[src/rtl/mesm6_acc_ctl.sv]
// Accumulator (A) / Y register stage that sequences mesm6_alu requests, including the two-uop ACX.
// Optional zero flag on final writeback / direct load is enabled by defining MESM6_ACC_OMEGA_EN.
module mesm6_acc_ctl #(
    parameter logic [47:0]             ACC_INIT             = 48'h0,
    parameter int                      ALU_OP_WIDTH         = 4,
    parameter logic [ALU_OP_WIDTH-1:0] ALU_NOP              = 'd0,
    parameter logic [ALU_OP_WIDTH-1:0] ALU_COUNT            = 'd5,
    parameter logic [ALU_OP_WIDTH-1:0] ALU_ADD_CARRY_AROUND = 'd6
) (
    input  logic                    clk,
    input  logic                    reset,
    input  logic                    req_valid,
    output logic                    req_ready,
    input  logic [ALU_OP_WIDTH-1:0] req_op,
    input  logic [47:0]             req_operand,
    input  logic                    req_acx,
    input  logic                    load_valid,
    input  logic [47:0]             load_data,
    output logic [47:0]             acc,
    output logic [47:0]             yreg,
    output logic                    resp_valid,
    output logic                    omega,
    output logic [47:0]             alu_a,
    output logic [47:0]             alu_b,
    output logic [ALU_OP_WIDTH-1:0] alu_op,
    input  logic [47:0]             alu_result,
    input  logic [47:0]             alu_y,
    input  logic                    alu_done
);

    typedef enum logic [1:0] {S_IDLE, S_WAIT, S_DRAIN} state_t;

    state_t                  r_state;
    state_t                  w_state_next;
    logic [47:0]             r_acc;
    logic [47:0]             r_y;
    logic [47:0]             r_alu_a;
    logic [47:0]             r_alu_b;
    logic [ALU_OP_WIDTH-1:0] r_alu_op;
    logic                    r_acx_pend;
    logic                    r_resp_valid;
    logic                    w_load;
    logic                    w_accept;
    logic                    w_final_wb;

    // State register
    always_ff @(posedge clk) begin
        if (reset) begin
            r_state <= S_IDLE;
        end else begin
            r_state <= w_state_next;
        end
    end

    // Next-state logic; alu_done is deliberately not looked at in DRAIN
    always_comb begin
        w_state_next = r_state;
        case (r_state)
            S_IDLE:  if (w_accept) w_state_next = S_WAIT;
            S_WAIT:  if (alu_done) w_state_next = S_DRAIN;
            S_DRAIN: w_state_next = r_acx_pend ? S_WAIT : S_IDLE;
            default: w_state_next = S_IDLE;
        endcase
    end

    // Output / handshake logic
    always_comb begin
        req_ready  = (r_state == S_IDLE) && !load_valid && !reset;
        w_load     = (r_state == S_IDLE) && load_valid;
        w_accept   = req_valid && req_ready;
        w_final_wb = (r_state == S_WAIT) && alu_done && !r_acx_pend;
    end

    always_ff @(posedge clk) begin
        if (reset) begin
            r_acc        <= ACC_INIT;
            r_y          <= ACC_INIT;
            r_alu_a      <= 48'h0;
            r_alu_b      <= 48'h0;
            r_alu_op     <= ALU_NOP;
            r_acx_pend   <= 1'b0;
            r_resp_valid <= 1'b0;
        end else begin
            r_resp_valid <= 1'b0;
            case (r_state)
                S_IDLE: begin
                    if (w_load) begin
                        r_acc <= load_data;
                    end else if (w_accept) begin
                        r_alu_a    <= r_acc;
                        r_alu_b    <= req_operand;
                        r_alu_op   <= req_acx ? ALU_COUNT : req_op;
                        r_acx_pend <= req_acx;
                    end
                end
                S_WAIT: begin
                    if (alu_done) begin
                        r_alu_op <= ALU_NOP;
                        if (r_acx_pend) begin
                            // popcount becomes the first operand of the carry-around add
                            r_alu_a <= alu_result;
                        end else begin
                            r_acc        <= alu_result;
                            r_y          <= alu_y;
                            r_resp_valid <= 1'b1;
                        end
                    end
                end
                S_DRAIN: begin
                    if (r_acx_pend) begin
                        r_alu_op   <= ALU_ADD_CARRY_AROUND;
                        r_acx_pend <= 1'b0;
                    end
                end
                default: ;
            endcase
        end
    end

`ifdef MESM6_ACC_OMEGA_EN
    logic r_omega;

    always_ff @(posedge clk) begin
        if (reset) begin
            r_omega <= 1'b0;
        end else if (w_load) begin
            r_omega <= (load_data == 48'h0);
        end else if (w_final_wb) begin
            r_omega <= (alu_result == 48'h0);
        end
    end

    assign omega = r_omega;
`else
    assign omega = 1'b0;
`endif

    assign acc        = r_acc;
    assign yreg       = r_y;
    assign resp_valid = r_resp_valid;
    assign alu_a      = r_alu_a;
    assign alu_b      = r_alu_b;
    assign alu_op     = r_alu_op;

endmodule

[config.mk]
export PLATFORM = ihp-sg13g2
export DESIGN_NAME = mesm6_acc_ctl
export DESIGN_NICKNAME = d
export VERILOG_FILES = /design/src/rtl/mesm6_acc_ctl.sv
export SDC_FILE = /design/constraint.sdc
export NUM_CORES = 1
export LEC_CHECK = 0
export BUFFER_PORTS_ARGS = -buffer_cell sg13g2_buf_2
export CAP_MARGIN = 20
export CELL_PAD_IN_SITES_DETAIL_PLACEMENT = 1
export CELL_PAD_IN_SITES_GLOBAL_PLACEMENT = 2
export CORE_UTILIZATION = 30
export CTS_BUF_LIST = sg13g2_buf_8 sg13g2_buf_16
export DETAILED_ROUTE_END_ITERATION = 16
export GPL_TIMING_DRIVEN = 0
export PLACE_DENSITY = 0.77
export SYNTH_ARGS = -nofsm -noshare
export SYNTH_HDL_FRONTEND = slang
export SYNTH_SLANG_ARGS = --single-unit
[constraint.sdc]
create_clock -name clk -period 1.2 [get_ports clk]
set_clock_uncertainty 0.1 [all_clocks]
set_input_delay 0.3 -clock clk [delete_from_list [all_inputs] [get_ports clk]]
set_output_delay 0.3 -clock clk [all_outputs]
set_load 0.02 [all_outputs]
[ihp-sg13g2_excerpts/config.mk]
# From ihp-sg13g2/config.mk (excerpt)
# A value set with ?= is a default, which the design's own settings replace.
export DONT_USE_CELLS += \
sg13g2_lgcp_1 \
sg13g2_sighold \
sg13g2_slgcp_1 \
sg13g2_dfrbp_2
export IO_PLACER_V ?= Metal2
export IO_PLACER_H ?= Metal3
export CORE_MARGIN ?= 17.5
export PLACE_DENSITY ?= 0.65
export MIN_ROUTING_LAYER    ?= Metal2
export MAX_ROUTING_LAYER    ?= Metal5
[ihp-sg13g2_excerpts/tech.lef]
# From ihp-sg13g2/lef/sg13g2_tech.lef (excerpt)
LAYER Metal2
  TYPE ROUTING ;
  DIRECTION VERTICAL ;
  PITCH 0.48 ;
  WIDTH 0.20 ;
END Metal2
LAYER Metal3
  TYPE ROUTING ;
  DIRECTION HORIZONTAL ;
  PITCH 0.42 ;
  WIDTH 0.20 ;
END Metal3
LAYER Metal4
  TYPE ROUTING ;
  DIRECTION VERTICAL ;
  PITCH 0.48 ;
  WIDTH 0.20 ;
END Metal4
LAYER Metal5
  TYPE ROUTING ;
  DIRECTION HORIZONTAL ;
  PITCH 0.42 ;
  WIDTH 0.20 ;
END Metal5
# From ihp-sg13g2/lef/sg13g2_stdcell.lef (excerpt)
SITE CoreSite
  CLASS CORE ;
  SIZE 0.48 BY 3.78 ;
END CoreSite
[ihp-sg13g2_excerpts/setRC.tcl]
# From ihp-sg13g2/setRC.tcl (excerpt)
# Resistance in kohm and capacitance in pF, per um of wire. Final timing uses extracted values instead.
set_layer_rc -layer Metal2 -resistance 2.53519E-03 -capacitance 1.69121E-04
set_layer_rc -layer Metal3 -resistance 1.54329E-03 -capacitance 1.82832E-04
set_layer_rc -layer Metal4 -resistance 6.31424E-04 -capacitance 1.66454E-04
set_layer_rc -layer Metal5 -resistance 6.84051E-04 -capacitance 8.57431E-05
set_wire_rc -signal -resistance 2.07259E-03 -capacitance 1.73072E-04
set_wire_rc -clock -resistance 2.48603E-03 -capacitance 1.44812E-04
[ihp-sg13g2_excerpts/cells.lib]
/* Excerpt of the cell library that the flow read, with its values unchanged. Cells: for some kinds
   of gate, the type with the most total area after synthesis of the first run. It also covers part
   of the worst setup path after layout of the first run. Delay tables are given for some arcs of
   that path, cut to the rows and columns near its slews and loads. The other tables are samples,
   cut to their first index points. Everything else is left out. */
/* ihp-sg13g2/lib/sg13g2_stdcell_typ_1p20V_25C.lib */
library (sg13g2_stdcell_typ_1p20V_25C) {
  delay_model : table_lookup;
  capacitive_load_unit (1,pf);
  leakage_power_unit : "1pW";
  time_unit : "1ns";
  voltage_unit : "1V";
  nom_temperature : 25;
  nom_voltage : 1.2;
  operating_conditions (sg13g2_stdcell_typ_1p20V_25C) {
    process : 1;
    temperature : 25;
    voltage : 1.2;
  }
  lu_table_template (TIMING_DELAY_7x7ds1) {
    variable_1 : input_net_transition;
    variable_2 : total_output_net_capacitance;
  }
  power_lut_template (passive_POWER_7x1ds1) {
    variable_1 : input_transition_time;
  }
  cell (sg13g2_a21oi_2) {
    area : 14.5152;
    pin (Y) {
      direction : "output";
      function : "!((A1*A2)+B1)";
      timing () {
        related_pin : "A1";
        timing_sense : negative_unate;
        timing_type : combinational;
        cell_rise (TIMING_DELAY_7x7ds1) {
          index_1 ("0.0186, 0.0966");
          index_2 ("0.001, 0.0468, 0.078");
          values ( \
            "0.0426892, 0.17852, 0.269002", \
            "0.0672979, 0.210893, 0.301835" \
          );
        }
      }
    }
    pin (A1) {
      direction : "input";
      capacitance : 0.00581304;
      rise_capacitance : 0.00575811;
      fall_capacitance : 0.00586796;
    }
    pin (A2) {
      direction : "input";
      capacitance : 0.00608028;
      rise_capacitance : 0.00617136;
      fall_capacitance : 0.0059892;
    }
    pin (B1) {
      direction : "input";
      capacitance : 0.00564011;
      rise_capacitance : 0.00578165;
      fall_capacitance : 0.00549856;
    }
  }
  cell (sg13g2_buf_2) {
    area : 9.072;
    pin (X) {
      direction : "output";
      function : "A";
      timing () {
        related_pin : "A";
        timing_sense : positive_unate;
        timing_type : combinational;
        cell_rise (TIMING_DELAY_7x7ds1) {
          index_1 ("0.0186, 0.0966");
          index_2 ("0.001, 0.0468");
          values ( \
            "0.0560683, 0.126202", \
            "0.0935084, 0.164723" \
          );
        }
      }
    }
    pin (A) {
      direction : "input";
      capacitance : 0.00261926;
      rise_capacitance : 0.002663;
      fall_capacitance : 0.00257552;
    }
  }
  cell (sg13g2_dfrbpq_1) {
    area : 48.9888;
    cell_leakage_power : 510.516;
    pin (Q) {
      direction : "output";
      function : "IQ";
    }
    pin (CLK) {
      direction : "input";
      capacitance : 0.00276968;
      rise_capacitance : 0.00296935;
      fall_capacitance : 0.00253673;
      internal_power () {
        rise_power (passive_POWER_7x1ds1) {
          index_1 ("0.0186, 0.0966");
          values ( \
            "0.0110468, 0.0106605" \
          );
        }
      }
    }
    pin (D) {
      direction : "input";
      capacitance : 0.00141962;
      rise_capacitance : 0.00140953;
      fall_capacitance : 0.00142972;
    }
    pin (RESET_B) {
      direction : "input";
      capacitance : 0.00508666;
      rise_capacitance : 0.00509659;
      fall_capacitance : 0.00507838;
    }
    ff (IQ,IQN) {
      clear : "RESET_B'";
      clocked_on : "CLK";
      next_state : "D";
    }
  }
  cell (sg13g2_dfrbpq_2) {
    area : 50.8032;
    pin (Q) {
      direction : "output";
      function : "IQ";
      timing () {
        related_pin : "CLK";
        timing_sense : non_unate;
        timing_type : rising_edge;
        cell_rise (TIMING_DELAY_7x7ds1) {
          index_1 ("0.0186, 0.0966");
          index_2 ("0.001, 0.0468");
          values ( \
            "0.167479, 0.239245", \
            "0.205028, 0.276785" \
          );
        }
      }
    }
    pin (CLK) {
      direction : "input";
      capacitance : 0.00277906;
      rise_capacitance : 0.00297907;
      fall_capacitance : 0.00254571;
    }
    pin (D) {
      direction : "input";
      capacitance : 0.00142328;
      rise_capacitance : 0.00141333;
      fall_capacitance : 0.00143324;
    }
    pin (RESET_B) {
      direction : "input";
      capacitance : 0.00513072;
      rise_capacitance : 0.00514108;
      fall_capacitance : 0.00512209;
    }
    ff (IQ,IQN) {
      clear : "RESET_B'";
      clocked_on : "CLK";
      next_state : "D";
    }
  }
  cell (sg13g2_mux2_1) {
    area : 18.144;
    cell_leakage_power : 246.339;
    pin (X) {
      direction : "output";
      function : "(!S*A0)+(S*A1)";
    }
    pin (A0) {
      direction : "input";
      capacitance : 0.00278055;
      rise_capacitance : 0.00282301;
      fall_capacitance : 0.00273808;
    }
    pin (A1) {
      direction : "input";
      capacitance : 0.00288461;
      rise_capacitance : 0.0029269;
      fall_capacitance : 0.00284232;
    }
    pin (S) {
      direction : "input";
      capacitance : 0.00505031;
      rise_capacitance : 0.00509659;
      fall_capacitance : 0.00500403;
    }
  }
  cell (sg13g2_nand2_1) {
    area : 7.2576;
    pin (Y) {
      direction : "output";
      function : "!(A*B)";
      timing () {
        related_pin : "B";
        timing_sense : negative_unate;
        timing_type : combinational;
        cell_fall (TIMING_DELAY_7x7ds1) {
          index_1 ("0.0186, 0.0966");
          index_2 ("0.001, 0.0234");
          values ( \
            "0.0350609, 0.128175", \
            "0.0596944, 0.16506" \
          );
        }
      }
    }
    pin (A) {
      direction : "input";
      capacitance : 0.00288593;
      rise_capacitance : 0.00292764;
      fall_capacitance : 0.00284422;
    }
    pin (B) {
      direction : "input";
      capacitance : 0.00297812;
      rise_capacitance : 0.00309603;
      fall_capacitance : 0.0028602;
    }
  }
  cell (sg13g2_nor3_1) {
    area : 9.072;
    cell_leakage_power : 95.0841;
    pin (Y) {
      direction : "output";
      function : "!(A+B+C)";
    }
    pin (A) {
      direction : "input";
      capacitance : 0.00301098;
      rise_capacitance : 0.00297013;
      fall_capacitance : 0.00305182;
    }
    pin (B) {
      direction : "input";
      capacitance : 0.00302226;
      rise_capacitance : 0.00301265;
      fall_capacitance : 0.00303188;
    }
    pin (C) {
      direction : "input";
      capacitance : 0.00289876;
      rise_capacitance : 0.00297618;
      fall_capacitance : 0.00282134;
    }
  }
  cell (sg13g2_nor3_2) {
    area : 16.3296;
    pin (Y) {
      direction : "output";
      function : "!(A+B+C)";
      timing () {
        related_pin : "B";
        timing_sense : negative_unate;
        timing_type : combinational;
        cell_rise (TIMING_DELAY_7x7ds1) {
          index_1 ("0.0186, 0.0966, 0.174");
          index_2 ("0.001, 0.0468, 0.078");
          values ( \
            "0.0646975, 0.269395, 0.406645", \
            "0.0892436, 0.298488, 0.43628", \
            "0.103805, 0.324675, 0.46273" \
          );
        }
      }
    }
    pin (A) {
      direction : "input";
      capacitance : 0.00575969;
      rise_capacitance : 0.00569391;
      fall_capacitance : 0.00582547;
    }
    pin (B) {
      direction : "input";
      capacitance : 0.0057518;
      rise_capacitance : 0.00575015;
      fall_capacitance : 0.00575344;
    }
    pin (C) {
      direction : "input";
      capacitance : 0.00557185;
      rise_capacitance : 0.00574315;
      fall_capacitance : 0.00540054;
    }
  }
}
The excerpt's cells in the synthesized netlist of the first run
{"lib_cell": "dfrbpq_1", "n": 200, "total_area_um2": 9797.8}
{"lib_cell": "mux2_1", "n": 144, "total_area_um2": 2612.7}
{"lib_cell": "nor3_1", "n": 138, "total_area_um2": 1251.9}
{"lib_cell": "nand2_1", "n": 101, "total_area_um2": 733.0}
{"lib_cell": "a21oi_2", "n": 22, "total_area_um2": 319.3}
{"lib_cell": "buf_2", "n": 16, "total_area_um2": 145.2}
{"lib_cell": "nor3_2", "n": 8, "total_area_um2": 130.6}
{"lib_cell": "types not in the excerpt (23)", "n": 340, "total_area_um2": 3354.8}
{"lib_cell": "all cells", "n": 969, "total_area_um2": 18345.4}

Worst setup path after layout of the first run, arc by arc
Extracted parasitics: loads include the wires, and delays are computed at the effective capacitance, not at the whole load.
{"block": "layout_launch", "path_kind": "flip-flop to flip-flop", "launch_clk_at_ns": 0.3773}
{"lib_cell": "dfrbpq_2", "pins": "CLK -> Q", "edges": "rise -> rise", "wire_delay_in_ns": 0.0000, "in_slew_ns": 0.0297, "fanout": 4, "output_load_pF": 0.0212, "arc_delay_ns": 0.2045, "t_out_ns": 0.5818}
{"lib_cell": "buf_8", "pins": "A -> X", "edges": "rise -> rise", "wire_delay_in_ns": 0.0001, "in_slew_ns": 0.0551, "fanout": 3, "output_load_pF": 0.0267, "arc_delay_ns": 0.0836, "t_out_ns": 0.6654}
{"lib_cell": "buf_16", "pins": "A -> X", "edges": "rise -> rise", "wire_delay_in_ns": 0.0004, "in_slew_ns": 0.0277, "fanout": 3, "output_load_pF": 0.0146, "arc_delay_ns": 0.0630, "t_out_ns": 0.7289}
{"lib_cell": "buf_1", "pins": "A -> X", "edges": "rise -> rise", "wire_delay_in_ns": 0.0001, "in_slew_ns": 0.0181, "fanout": 2, "output_load_pF": 0.0198, "arc_delay_ns": 0.1045, "t_out_ns": 0.8336}
{"lib_cell": "nand2_2", "pins": "A -> Y", "edges": "rise -> fall", "wire_delay_in_ns": 0.0003, "in_slew_ns": 0.0881, "fanout": 2, "output_load_pF": 0.0143, "arc_delay_ns": 0.0808, "t_out_ns": 0.9146}
{"lib_cell": "nor3_2", "pins": "B -> Y", "edges": "fall -> rise", "wire_delay_in_ns": 0.0001, "in_slew_ns": 0.0629, "fanout": 2, "output_load_pF": 0.0092, "arc_delay_ns": 0.1158, "t_out_ns": 1.0305}
{"lib_cell": "buf_2", "pins": "A -> X", "edges": "rise -> rise", "wire_delay_in_ns": 0.0001, "in_slew_ns": 0.0942, "fanout": 2, "output_load_pF": 0.0192, "arc_delay_ns": 0.1205, "t_out_ns": 1.1511}
{"lib_cell": "buf_8", "pins": "A -> X", "edges": "rise -> rise", "wire_delay_in_ns": 0.0004, "in_slew_ns": 0.0511, "fanout": 4, "output_load_pF": 0.0547, "arc_delay_ns": 0.0921, "t_out_ns": 1.2436}
{"lib_cell": "buf_16", "pins": "A -> X", "edges": "rise -> rise", "wire_delay_in_ns": 0.0018, "in_slew_ns": 0.0403, "fanout": 2, "output_load_pF": 0.0300, "arc_delay_ns": 0.0721, "t_out_ns": 1.3175}
{"lib_cell": "buf_16", "pins": "A -> X", "edges": "rise -> rise", "wire_delay_in_ns": 0.0004, "in_slew_ns": 0.0222, "fanout": 8, "output_load_pF": 0.0410, "arc_delay_ns": 0.0655, "t_out_ns": 1.3833}
{"lib_cell": "nand2_1", "pins": "B -> Y", "edges": "rise -> fall", "wire_delay_in_ns": 0.0005, "in_slew_ns": 0.0238, "fanout": 1, "output_load_pF": 0.0085, "arc_delay_ns": 0.0680, "t_out_ns": 1.4518}
{"lib_cell": "a21oi_2", "pins": "A1 -> Y", "edges": "fall -> rise", "wire_delay_in_ns": 0.0001, "in_slew_ns": 0.0595, "fanout": 1, "output_load_pF": 0.0082, "arc_delay_ns": 0.0776, "t_out_ns": 1.5295}
{"block": "layout_path_end", "arrival_time_ns": 1.5296, "required_ns": 1.3483, "path_slack_ns": -0.1813}

==> results of run 1 <==
[Yosys cell counts (14+ instances only)]
master	instances	area share [%]
nor2b_1	51	2.5
nand2_1	101	4.0
buf_8	14	1.8
nor3_1	138	6.8
dfrbpq_1	200	53
a21oi_2	22	1.7
buf_2	16	0.79
a21oi_1	79	3.9
buf_4	23	1.8
buf_1	34	1.3
nor2_1	102	4.0
mux2_1	144	14
[cell type report]
cell class	count	area share (%)
tie	201	4.48
buffer	80	6.40
clock inverter	8	0.134
sequential	200	30.1
multi-input combinational	675	25.8
inverter	2	0.0501
timing repair buffer	672	28.5
clock buffer	49	4.62
[power by group]
part / internal (mW) / switching, mW / total (mW)
clock: 3.99 / 2.24 / 6.23
sequential: 9.44 / 0.155 / 9.60
combinational: 1.78 / 1.40 / 3.18
total: 15.2 / 3.80 / 19.0
[path summary, 6_finish.rpt]
path                    from          to  slack (ns)  cells past startpoint
setup / recovery  r_state[0]    yreg[36]       -0.18                     11
hold / removal       req_acx  r_acx_pend        0.04                      3
setup reg to reg  r_state[0]    yreg[36]       -0.18                     11
hold reg to reg    alu_a[34]   alu_a[34]        0.19                      2
[cell families (layout without fill, tap and decap cells)]
| logic type | after synthesis | count (layout) | share of synthesized area [%] |
|---|---|---|---|
| other | 2 | 201 | 0.0791 |
| flip-flops | 200 | 200 | 53.4 |
| AND/OR/NAND/NOR | 420 | 420 | 19.2 |
| multiplexers | 148 | 148 | 14.7 |
| AO/OA/AOI/OAI | 107 | 107 | 6.03 |
| buffers and inverters | 92 | 811 | 6.56 |
[metal layers]
layer	track usage (%)	vias to the layer above
Metal1	-	5113
Metal2	25.8	4700
Metal3	16.7	98
Metal4	0.0540	2
Metal5	0	-
[what timing repair did]
item                                    in CTS  in global routing
cloned                                       0                  0
endpoints found under the setup margin     198                196
setup buffers                               62                 40
hold buffers                                97                  0
gates resized for setup                    465                119
endpoints found under the hold margin       97                  0
pin swaps                                   60                 70
[tightest hold or removal path, stage by stage]
cell	delay (ns)
buf_2	0.07
nand4_1	0.05
a21oi_1	0.05
[per-stage QoR]
stage | total power [mW] | TNS [ns] | util (%) | hold slack (ns)
2_1_floorplan | 10.7 | -0.955 | - | 0.224
3_3_place_gp | 11.6 | -34.50 | 38.7 | 0.175
3_5_place_dp | 11.7 | -98.70 | 39.7 | 0.182
4_1_cts | 18.8 | -17.66 | 51.8 | 0.00817
5_1_grt | 19.6 | -30.67 | 53.8 | 0.0102
6_report | 19.0 | -16.58 | 53.8 | 0.0433
[sequential cells by signal, summed over array words and instances (netlist names)]
signal,cells
acc,48
alu_a,48
alu_b,48
alu_op,4
r_acx_pend,1
r_state,2
resp_valid,1
yreg,48
==> flow_metrics.py, run 1 <==
metrics = {
    "routing": {
        "top_layer": "Metal5",
        "drc": 0,
        "dr_wl_metal4_microns": 612,
        "drt_wl_total_mm": 65.6,
        "vias": 9913,
        "dr.pass1.iters": 4,
        "ant_nets": 0,
        "drt_iter0_drc": 489,
        "wl_per_cell_microns": 34.8,
        "wl_metal2_mm": 36.1,
        "viasPerCell": 5.25,
        "route.metal3.wl_mm": 28.8,
    },
    "synthesis": {
        "seq_area_frac_synth_pct": 53.4,
        "synth_area_sq_um": 18300,
        "yosys_register_bits": 200,
        "synth_cell_types": 30,
        "netlist_instances": 969,
        "yosys_warnings": 1,
        "ys.flop_type": "dfrbpq_1",
        "syn_avg_cell_area_sq_um": 18.9,
    },
    "worst_setup_path": {
        "path_max_fanout": 8,
        "slowest_stage": "dfrbpq_2",
        "cp.arrival_ns": 1.53,
        "cp.required_ns": 1.35,
        "cpMostUsedCell": "buf_16",
        "worst-path-buf-inv": 7,
        "critPathTopFamily": "buffers and inverters",
        "endpoint_kind": "flip-flop",
        "slowest_delay_ns": 0.20,
        "startpoint_type": "flip-flop",
        "crit_type": "reg -> reg",
        "crit_chain": "buf_8 -> buf_16 -> buf_1 -> nand2_2 -> nor3_2 -> buf_2 -> buf_8 -> buf_16 -> buf_16 -> nand2_1 -> a21oi_2",
    },
    "timing": {
        "worstMarginPinSlew_ns": 0.376,
        "fin_ws_ns": -0.181,
        "fanout_violations": 1,
        "timing.fmax_ghz": 0.724,
        "final_max_slew_viol_count": 0,
        "hold_viol": 0,
        "timing.final.crit_period_ns": 1.38,
        "finalSetupViolCount": 193,
        "fin_crit_sh_pct": 115,
        "rsz0062_at_grt": "true",
        "slew_headroom_pct": 85.0,
    },
    "job": {
        "cap_violations": 0,
    },
    "cells_and_area": {
        "area_delta_synth_final_pct": 77.6,
        "n_antenna_cell": 0,
        "nNetsFinal": 2083,
        "fillers": 3833,
        "multi_input_area_sq_um": 8390,
        "layout.cells.non_filler": 1887,
        "final_common_cell": "buf_2",
        "final_cell_mix": "buf_2 (416), tiehi (200), dfrbpq_1 (196)",
        "fin_area_sq_um": 32600,
        "seqCellArea_sq_um": 9810,
        "drive_above_1_share_pct": 45.0,
    },
    "global_routing": {
        "grt_pass1_wl_mm": 92.1,
        "grt_pass1_vias": 10962,
        "grtUsageTotal_pct": 10.4,
        "grt_max_degree": 17,
        "grt_remaining_overflow": 0,
        "antenna_found_initial": 0,
    },
    "clocking": {
        "numCtsBuffers": 49,
        "clkTransAtPathRegs_ns": 0.03,
        "clock_latency_ns": 0.38,
        "cts_tree": "built",
        "h-tree-depth": 5,
        "root_buffer": "buf_8",
        "cts.sinks": 200,
        "cts.path.max_buffers": 3,
    },
    "floorplan": {
        "io_pins": 401,
        "die_w_microns": 282,
        "die-area_sq_um": 79700,
        "die_h_microns": 282,
        "start_util_pct": 30.3,
        "taps": 0,
        "coreArea_sq_um": 60600,
        "fp-row-count": 65,
    },
    "run_status": {
        "status": "complete, but fails checks",
        "violations": "fanout limit, setup timing",
    },
    "place": {
        "gp_congestion": 0.596,
        "port_buffers": 398,
        "place_inst": 1646,
        "dp_hpwl_mm": 48.4,
        "place_ws_ns": -0.940,
        "placed_area_sq_um": 24100,
    },
    "pwr": {
        "vdd_drop_max_v": 0.0135,
        "p_per_area_nw_per_um2": 583,
        "leakage_nw": 1910,
    },
    "worst_hold_path": {
        "min_path_type": "in -> reg",
    },
}
No activity file was read; power rests on OpenSTA's default activity.
==> run 2, diff against run 1 <==
- CORE_ASPECT_RATIO: default -> 1.4
==> run 2 against run 1 <==
- the flow still finishes with violations (fanout limit, setup timing)
- register-to-register slack improved by 0.07 ns
- fmax increased by 5.2%
- critical path depth decreased by 3
- setup slack improved by 0.068 ns
- cell area about the same
- first-iteration DRC count decreased by 25%
- largest power group unchanged
- via count decreased by 3.6%
- combinational power decreased by 4%
- sequential share of layout area about the same
- highest routed layer is now Metal4
- routed wire length decreased by 4.6%
- count of clock-buffer cells in the layout unchanged
==> flow_metrics.py, run 2 (synthesis gave the netlist of run 1 again) <==
metrics = {
    "global_routing": {
        "grt_max_degree": 17,
        "grt_pass1_wl_mm": 86.6,
        "antenna_found_initial": 0,
        "grt_pass1_vias": 10490,
        "grtUsageTotal_pct": 9.91,
        "grt_remaining_overflow": 0,
    },
    "routing": {
        "drc": 0,
        "wl_per_cell_microns": 35.1,
        "vias": 9555,
        "ant_nets": 0,
        "dr.pass1.iters": 4,
        "drt_wl_total_mm": 62.6,
        "viasPerCell": 5.36,
        "drt_iter0_drc": 369,
    },
    "clocking": {
        "root_buffer": "buf_16",
        "cts.sinks": 200,
        "clkTransAtPathRegs_ns": 0.02,
        "numCtsBuffers": 49,
        "postCtsHoldBufs": 0,
        "h-tree-depth": 5,
        "cts.path.max_buffers": 3,
        "clock_latency_ns": 0.30,
        "cts_tree": "built",
    },
    "worst_setup_path": {
        "startpoint_type": "flip-flop",
        "worst-r2r-cell-count": 8,
        "cp.arrival_ns": 1.39,
        "startpoint": "r_state[0]",
        "crit-reg2reg-launch": "r_state[0]",
        "r2r_end": "alu_b[42]",
        "reg2reg_slack_ns": -0.11,
        "endpoint_kind": "flip-flop",
        "crit_type": "reg -> reg",
        "path_max_fanout": 8,
        "cp.required_ns": 1.28,
    },
    "floorplan": {
        "die-area_sq_um": 79900,
        "io_pins": 401,
        "taps": 0,
        "coreArea_sq_um": 60600,
        "fp-row-count": 77,
        "die_h_microns": 328,
        "start_util_pct": 30.3,
        "die_w_microns": 244,
    },
    "cells_and_area": {
        "final_cell_mix": "buf_2 (423), tiehi (200), dfrbpq_1 (197)",
        "drive_above_1_share_pct": 56.3,
        "area_delta_synth_final_pct": 77.5,
        "final_common_cell": "buf_2",
        "n_antenna_cell": 0,
        "fillers": 3775,
        "layout.cells.non_filler": 1782,
        "nNetsFinal": 1978,
    },
    "pwr": {
        "power.switching_mw": 4.07,
        "pwr-share-seq_pct": 45.5,
        "sw_frac_of_total_pct": 19.3,
        "internal_power_mw": 17.1,
        "comb_power_share_pct": 14.4,
        "pwr-share-clk_pct": 40.1,
        "vdd_drop_max_v": 0.0200,
        "leakage_nw": 1940,
        "p_per_area_nw_per_um2": 649,
    },
    "worst_hold_path": {
        "worst_hold_path.endpoint": "yreg[11]",
        "worstHoldStart": "alu_y[11]",
        "min_path_type": "in -> reg",
        "hold_depth": 3,
    },
    "place": {
        "dp_hpwl_mm": 48.4,
        "place_ws_ns": -1.06,
        "port_buffers": 398,
        "gp_congestion": 0.594,
        "place_inst": 1646,
    },
    "run_status": {
        "violations": "fanout limit, setup timing",
        "status": "complete, but fails checks",
    },
    "timing": {
        "finalSetupViolCount": 151,
        "slew_headroom_pct": 86.6,
        "fin_ws_ns": -0.113,
        "timing.fmax_ghz": 0.762,
        "worstMarginPinSlew_ns": 0.335,
        "hold_viol": 0,
        "rsz0062_at_grt": "true",
        "fin_crit_sh_pct": 109,
        "fanout_violations": 1,
        "timing.final.crit_period_ns": 1.31,
        "final_max_slew_viol_count": 0,
    },
    "job": {
        "cap_violations": 0,
    },
}
==> run 2: per-stage QoR <==
step                TNS (ns)  hold slack (ns)  utilization (%)  instance area, sq um  total power [mW]
floorplan             -0.955            0.224                -                 19900              10.7
global placement      -36.09            0.175             38.7                 23500              11.5
CTS                   -14.51           0.0354             50.2                 30400              20.8
global route          -18.20           0.0336             53.7                 32600              21.7
detailed placement   -107.30            0.178             39.7                 24100              11.7
finish                 -6.37           0.0703             53.7                 32600              21.1
==> run 2: worst max path at each step <==
| stage | endpoint | slack (ns) | depth (start not counted) |
|---|---|---|---|
| finish | alu_b[42] | -0.11 | 8 |
| global route | acc[41] | -0.19 | 9 |
| CTS | acc[29] | -0.15 | 10 |
| detailed placement | acc[40] | -1.06 | 10 |
| global placement | yreg[21] | -0.31 | 5 |
| floorplan | alu_a[27] | -0.04 | 8 |
==> run 2: power groups by stage <==
stage,sequential (mW),combinational (mW),clock [mW]
2_1_floorplan,9.82,0.923,0
4_1_cts,9.60,2.67,8.55
3_5_place_dp,9.66,2.00,0
3_3_place_gp,9.65,1.89,0
5_1_grt,9.64,3.24,8.86
6_report,9.61,3.05,8.47
==> run 2: area by class of cell <==
cell class	count	area, sq um	area share, %
Timing Repair Buffer	572	7950	24.4
Multi-Input combinational cell	675	9070	27.9
Tie cell	201	1460	4.48
Sequential cell	200	9800	30.1
Clock buffer	49	2220	6.82
Inverter	2	16.3	0.0501
Buffer	75	2000	6.13
Clock inverter	8	43.5	0.134
==> run 2: routing by layer <==
metal   wire length (microns)  GRT usage, %
Metal5                      0             0
Metal3                  26100          15.0
Metal4                    863             0
Metal2                  35700          25.6
==> run 2: worst max-delay path, cell delays in order, from the launching register on <==
cell	delay [ns]
dfrbpq_2	0.20
nor3_2	0.13
nand3_1	0.19
buf_8	0.14
buf_16	0.08
buf_16	0.07
buf_16	0.07
buf_16	0.07
mux2_1	0.13
==> run 2: repair_timing <==
| action | 4_1_cts | 5_1_grt |
|---|---|---|
| cloned | 0 | 0 |
| setup buffers | 56 | 46 |
| resized for setup | 459 | 321 |
| pin swaps | 95 | 161 |
| setup endpoints to repair | 199 | 198 |
==> run 3, diff against run 2 <==
- PLACE_DENSITY: 0.77 -> default
- PLACE_DENSITY_LB_ADDON: default -> 0.25
==> run 3 against run 2 <==
- the run still ends with fanout limit, setup timing unresolved
- via count fell by 1.8%
- count of clock-buffer cells in the layout did not move
- cell area fell by 0.18%
- flip-flop and latch count did not move
- clock power barely moved
- routed wire length fell by 0.13%
- utilization fell by 0.099 points
- fmax fell by 5.5%
- global-route usage barely moved
- critical path type unchanged
==> flow_metrics.py, run 3 (synthesis gave the netlist of run 1 again) <==
metrics = {
    "worst_setup_path": {
        "endpoint_kind": "flip-flop",
        "cp.required_ns": 1.28,
        "slowest_delay_ns": 0.20,
        "worst-r2r-cell-count": 10,
        "worst-path-buf-inv": 7,
        "reg2reg_slack_ns": -0.19,
        "cp.arrival_ns": 1.47,
        "startpoint_type": "flip-flop",
        "crit_type": "reg -> reg",
        "cpMostUsedCell": "buf_16",
        "crit-reg2reg-launch": "r_state[0]",
        "crit_chain": "buf_2 -> nor3_2 -> buf_2 -> nand3_1 -> buf_8 -> buf_16 -> buf_16 -> buf_16 -> buf_16 -> mux2_1",
        "r2r_end": "alu_b[40]",
        "critPathTopFamily": "buffers and inverters",
        "path_max_fanout": 8,
        "slowest_stage": "dfrbpq_2",
    },
    "pwr": {
        "leakage_nw": 1940,
        "comb_power_share_pct": 14.2,
        "pwr-share-clk_pct": 40.2,
        "finalPower_mw": 21.1,
        "p_per_area_nw_per_um2": 649,
        "vdd_drop_max_v": 0.0109,
        "internal_power_mw": 17.0,
        "pwr-share-seq_pct": 45.6,
        "power.switching_mw": 4.08,
        "sw_frac_of_total_pct": 19.3,
    },
    "cells_and_area": {
        "drive_above_1_share_pct": 58.3,
        "final_cell_mix": "buf_2 (425), tiehi (200), dfrbpq_1 (197)",
        "fillers": 3731,
        "area_delta_synth_final_pct": 77.2,
        "n_antenna_cell": 0,
        "final_common_cell": "buf_2",
        "seqCellArea_sq_um": 9800,
        "layout.cells.non_filler": 1779,
        "multi_input_area_sq_um": 9230,
        "nNetsFinal": 1975,
        "utilization_pct": 53.6,
    },
    "clocking": {
        "cts.path.max_buffers": 3,
        "postCtsHoldBufs": 0,
        "numCtsBuffers": 49,
        "cts_tree": "built",
        "root_buffer": "buf_16",
        "h-tree-depth": 5,
        "clkTransAtPathRegs_ns": 0.02,
        "cts.sinks": 200,
        "clock_latency_ns": 0.30,
    },
    "timing": {
        "fin_crit_sh_pct": 116,
        "fin_ws_ns": -0.189,
        "timing.final.crit_period_ns": 1.39,
        "worstMarginPinSlew_ns": 0.325,
        "whs_ns": 0.0681,
        "final.setup.tns_ns": -13.91,
        "timing.fmax_ghz": 0.720,
        "rsz0062_at_grt": "true",
        "hold_viol": 0,
        "final_max_slew_viol_count": 0,
        "finalSetupViolCount": 160,
        "slew_headroom_pct": 87.0,
        "fanout_violations": 1,
    },
    "job": {
        "cap_violations": 0,
    },
    "global_routing": {
        "grt_remaining_overflow": 0,
        "grt_pass1_wl_mm": 86.2,
        "antenna_found_initial": 0,
        "grt_max_degree": 17,
        "grtUsageTotal_pct": 9.89,
        "grt_pass1_vias": 10288,
    },
    "routing": {
        "vias": 9387,
        "drt_iter0_drc": 376,
        "viasPerCell": 5.28,
        "ant_nets": 0,
        "drc": 0,
        "wl_per_cell_microns": 35.1,
        "drt_wl_total_mm": 62.5,
        "dr.pass1.iters": 4,
    },
    "place": {
        "port_buffers": 398,
        "place_inst": 1646,
        "dp_hpwl_mm": 48.7,
        "gp_congestion": 0.596,
    },
    "floorplan": {
        "die-area_sq_um": 79900,
        "coreArea_sq_um": 60600,
        "die_h_microns": 328,
        "taps": 0,
        "io_pins": 401,
        "start_util_pct": 30.3,
        "die_w_microns": 244,
        "fp-row-count": 77,
    },
    "run_status": {
        "violations": "fanout limit, setup timing",
        "status": "complete, but fails checks",
    },
    "worst_hold_path": {
        "hold_depth": 3,
        "worstHoldStart": "alu_y[10]",
        "min_path_type": "in -> reg",
        "worst_hold_path.endpoint": "yreg[10]",
    },
}
-- run 3: changes by cell type in the layout (fill, tap and decap cells not counted), sizes merged --
cell / previous run / this run
buf: 696 / 693
-- run 3: worst max path at each step --
| stage | endpoint | startpoint | slack [ns] | cells after the start |
|---|---|---|---|---|
| 3_3_place_gp | yreg[24] | reset | -0.28 | 5 |
| 5_1_grt | alu_a[43] | r_state[0] | -0.25 | 11 |
| 2_1_floorplan | alu_a[27] | reset | -0.04 | 8 |
| 3_5_place_dp | acc[41] | r_state[0] | -1.03 | 10 |
| 6_report | alu_b[40] | r_state[0] | -0.19 | 10 |
| 4_1_cts | acc[14] | r_state[0] | -0.15 | 9 |
-- run 3: repair_timing --
action,4_1_cts,5_1_grt
pin swaps,109,175
setup buffers,61,38
setup endpoints to repair,198,198
gates resized for setup,483,313
-- run 3: final cells by class --
type | instances | area share [%]
buffer | 78 | 5.91
clock buffer | 49 | 6.84
clock inverter | 8 | 0.134
inverter | 2 | 0.0502
multi-input combinational | 675 | 28.4
sequential | 200 | 30.2
tie | 201 | 4.49
timing repair buffer | 566 | 24.0
-- run 3: per-stage QoR --
step / worst slack [ns] / instance area (sq um)
floorplan: -0.0447 / 19900
global placement: -0.283 / 23500
detailed placement: -1.03 / 24100
CTS: -0.154 / 30500
global route: -0.251 / 32500
finish: -0.189 / 32500
-- run 3: power by group through the flow --
| stage | clock network, mW | logic, mW | registers, mW |
|---|---|---|---|
| 2_1_floorplan | 0 | 0.923 | 9.82 |
| 3_3_place_gp | 0 | 1.89 | 9.65 |
| 3_5_place_dp | 0 | 1.99 | 9.66 |
| 4_1_cts | 8.56 | 2.65 | 9.60 |
| 5_1_grt | 8.88 | 3.20 | 9.64 |
| 6_report | 8.49 | 3.01 | 9.62 |
-- run 3: routing by layer --
metal   part of all wire, %  GRT usage (%)  wire [microns]  up-vias
Metal5               0.0032              0               2        -
Metal4                  1.7         0.0907            1090        2
Metal3                   41           14.9           25800      107
Metal2                   57           25.5           35600     4378
Metal1                    -              -               -     4900
-- run 3: worst reg2reg max path, stage delays in order (launching register included) --
cell and delay [ns]:
dfrbpq_2 0.20, buf_2 0.08, nor3_2 0.07, buf_2 0.10, nand3_1 0.15, buf_8 0.14, buf_16 0.08, buf_16 0.07
buf_16 0.07, buf_16 0.08, mux2_1 0.13
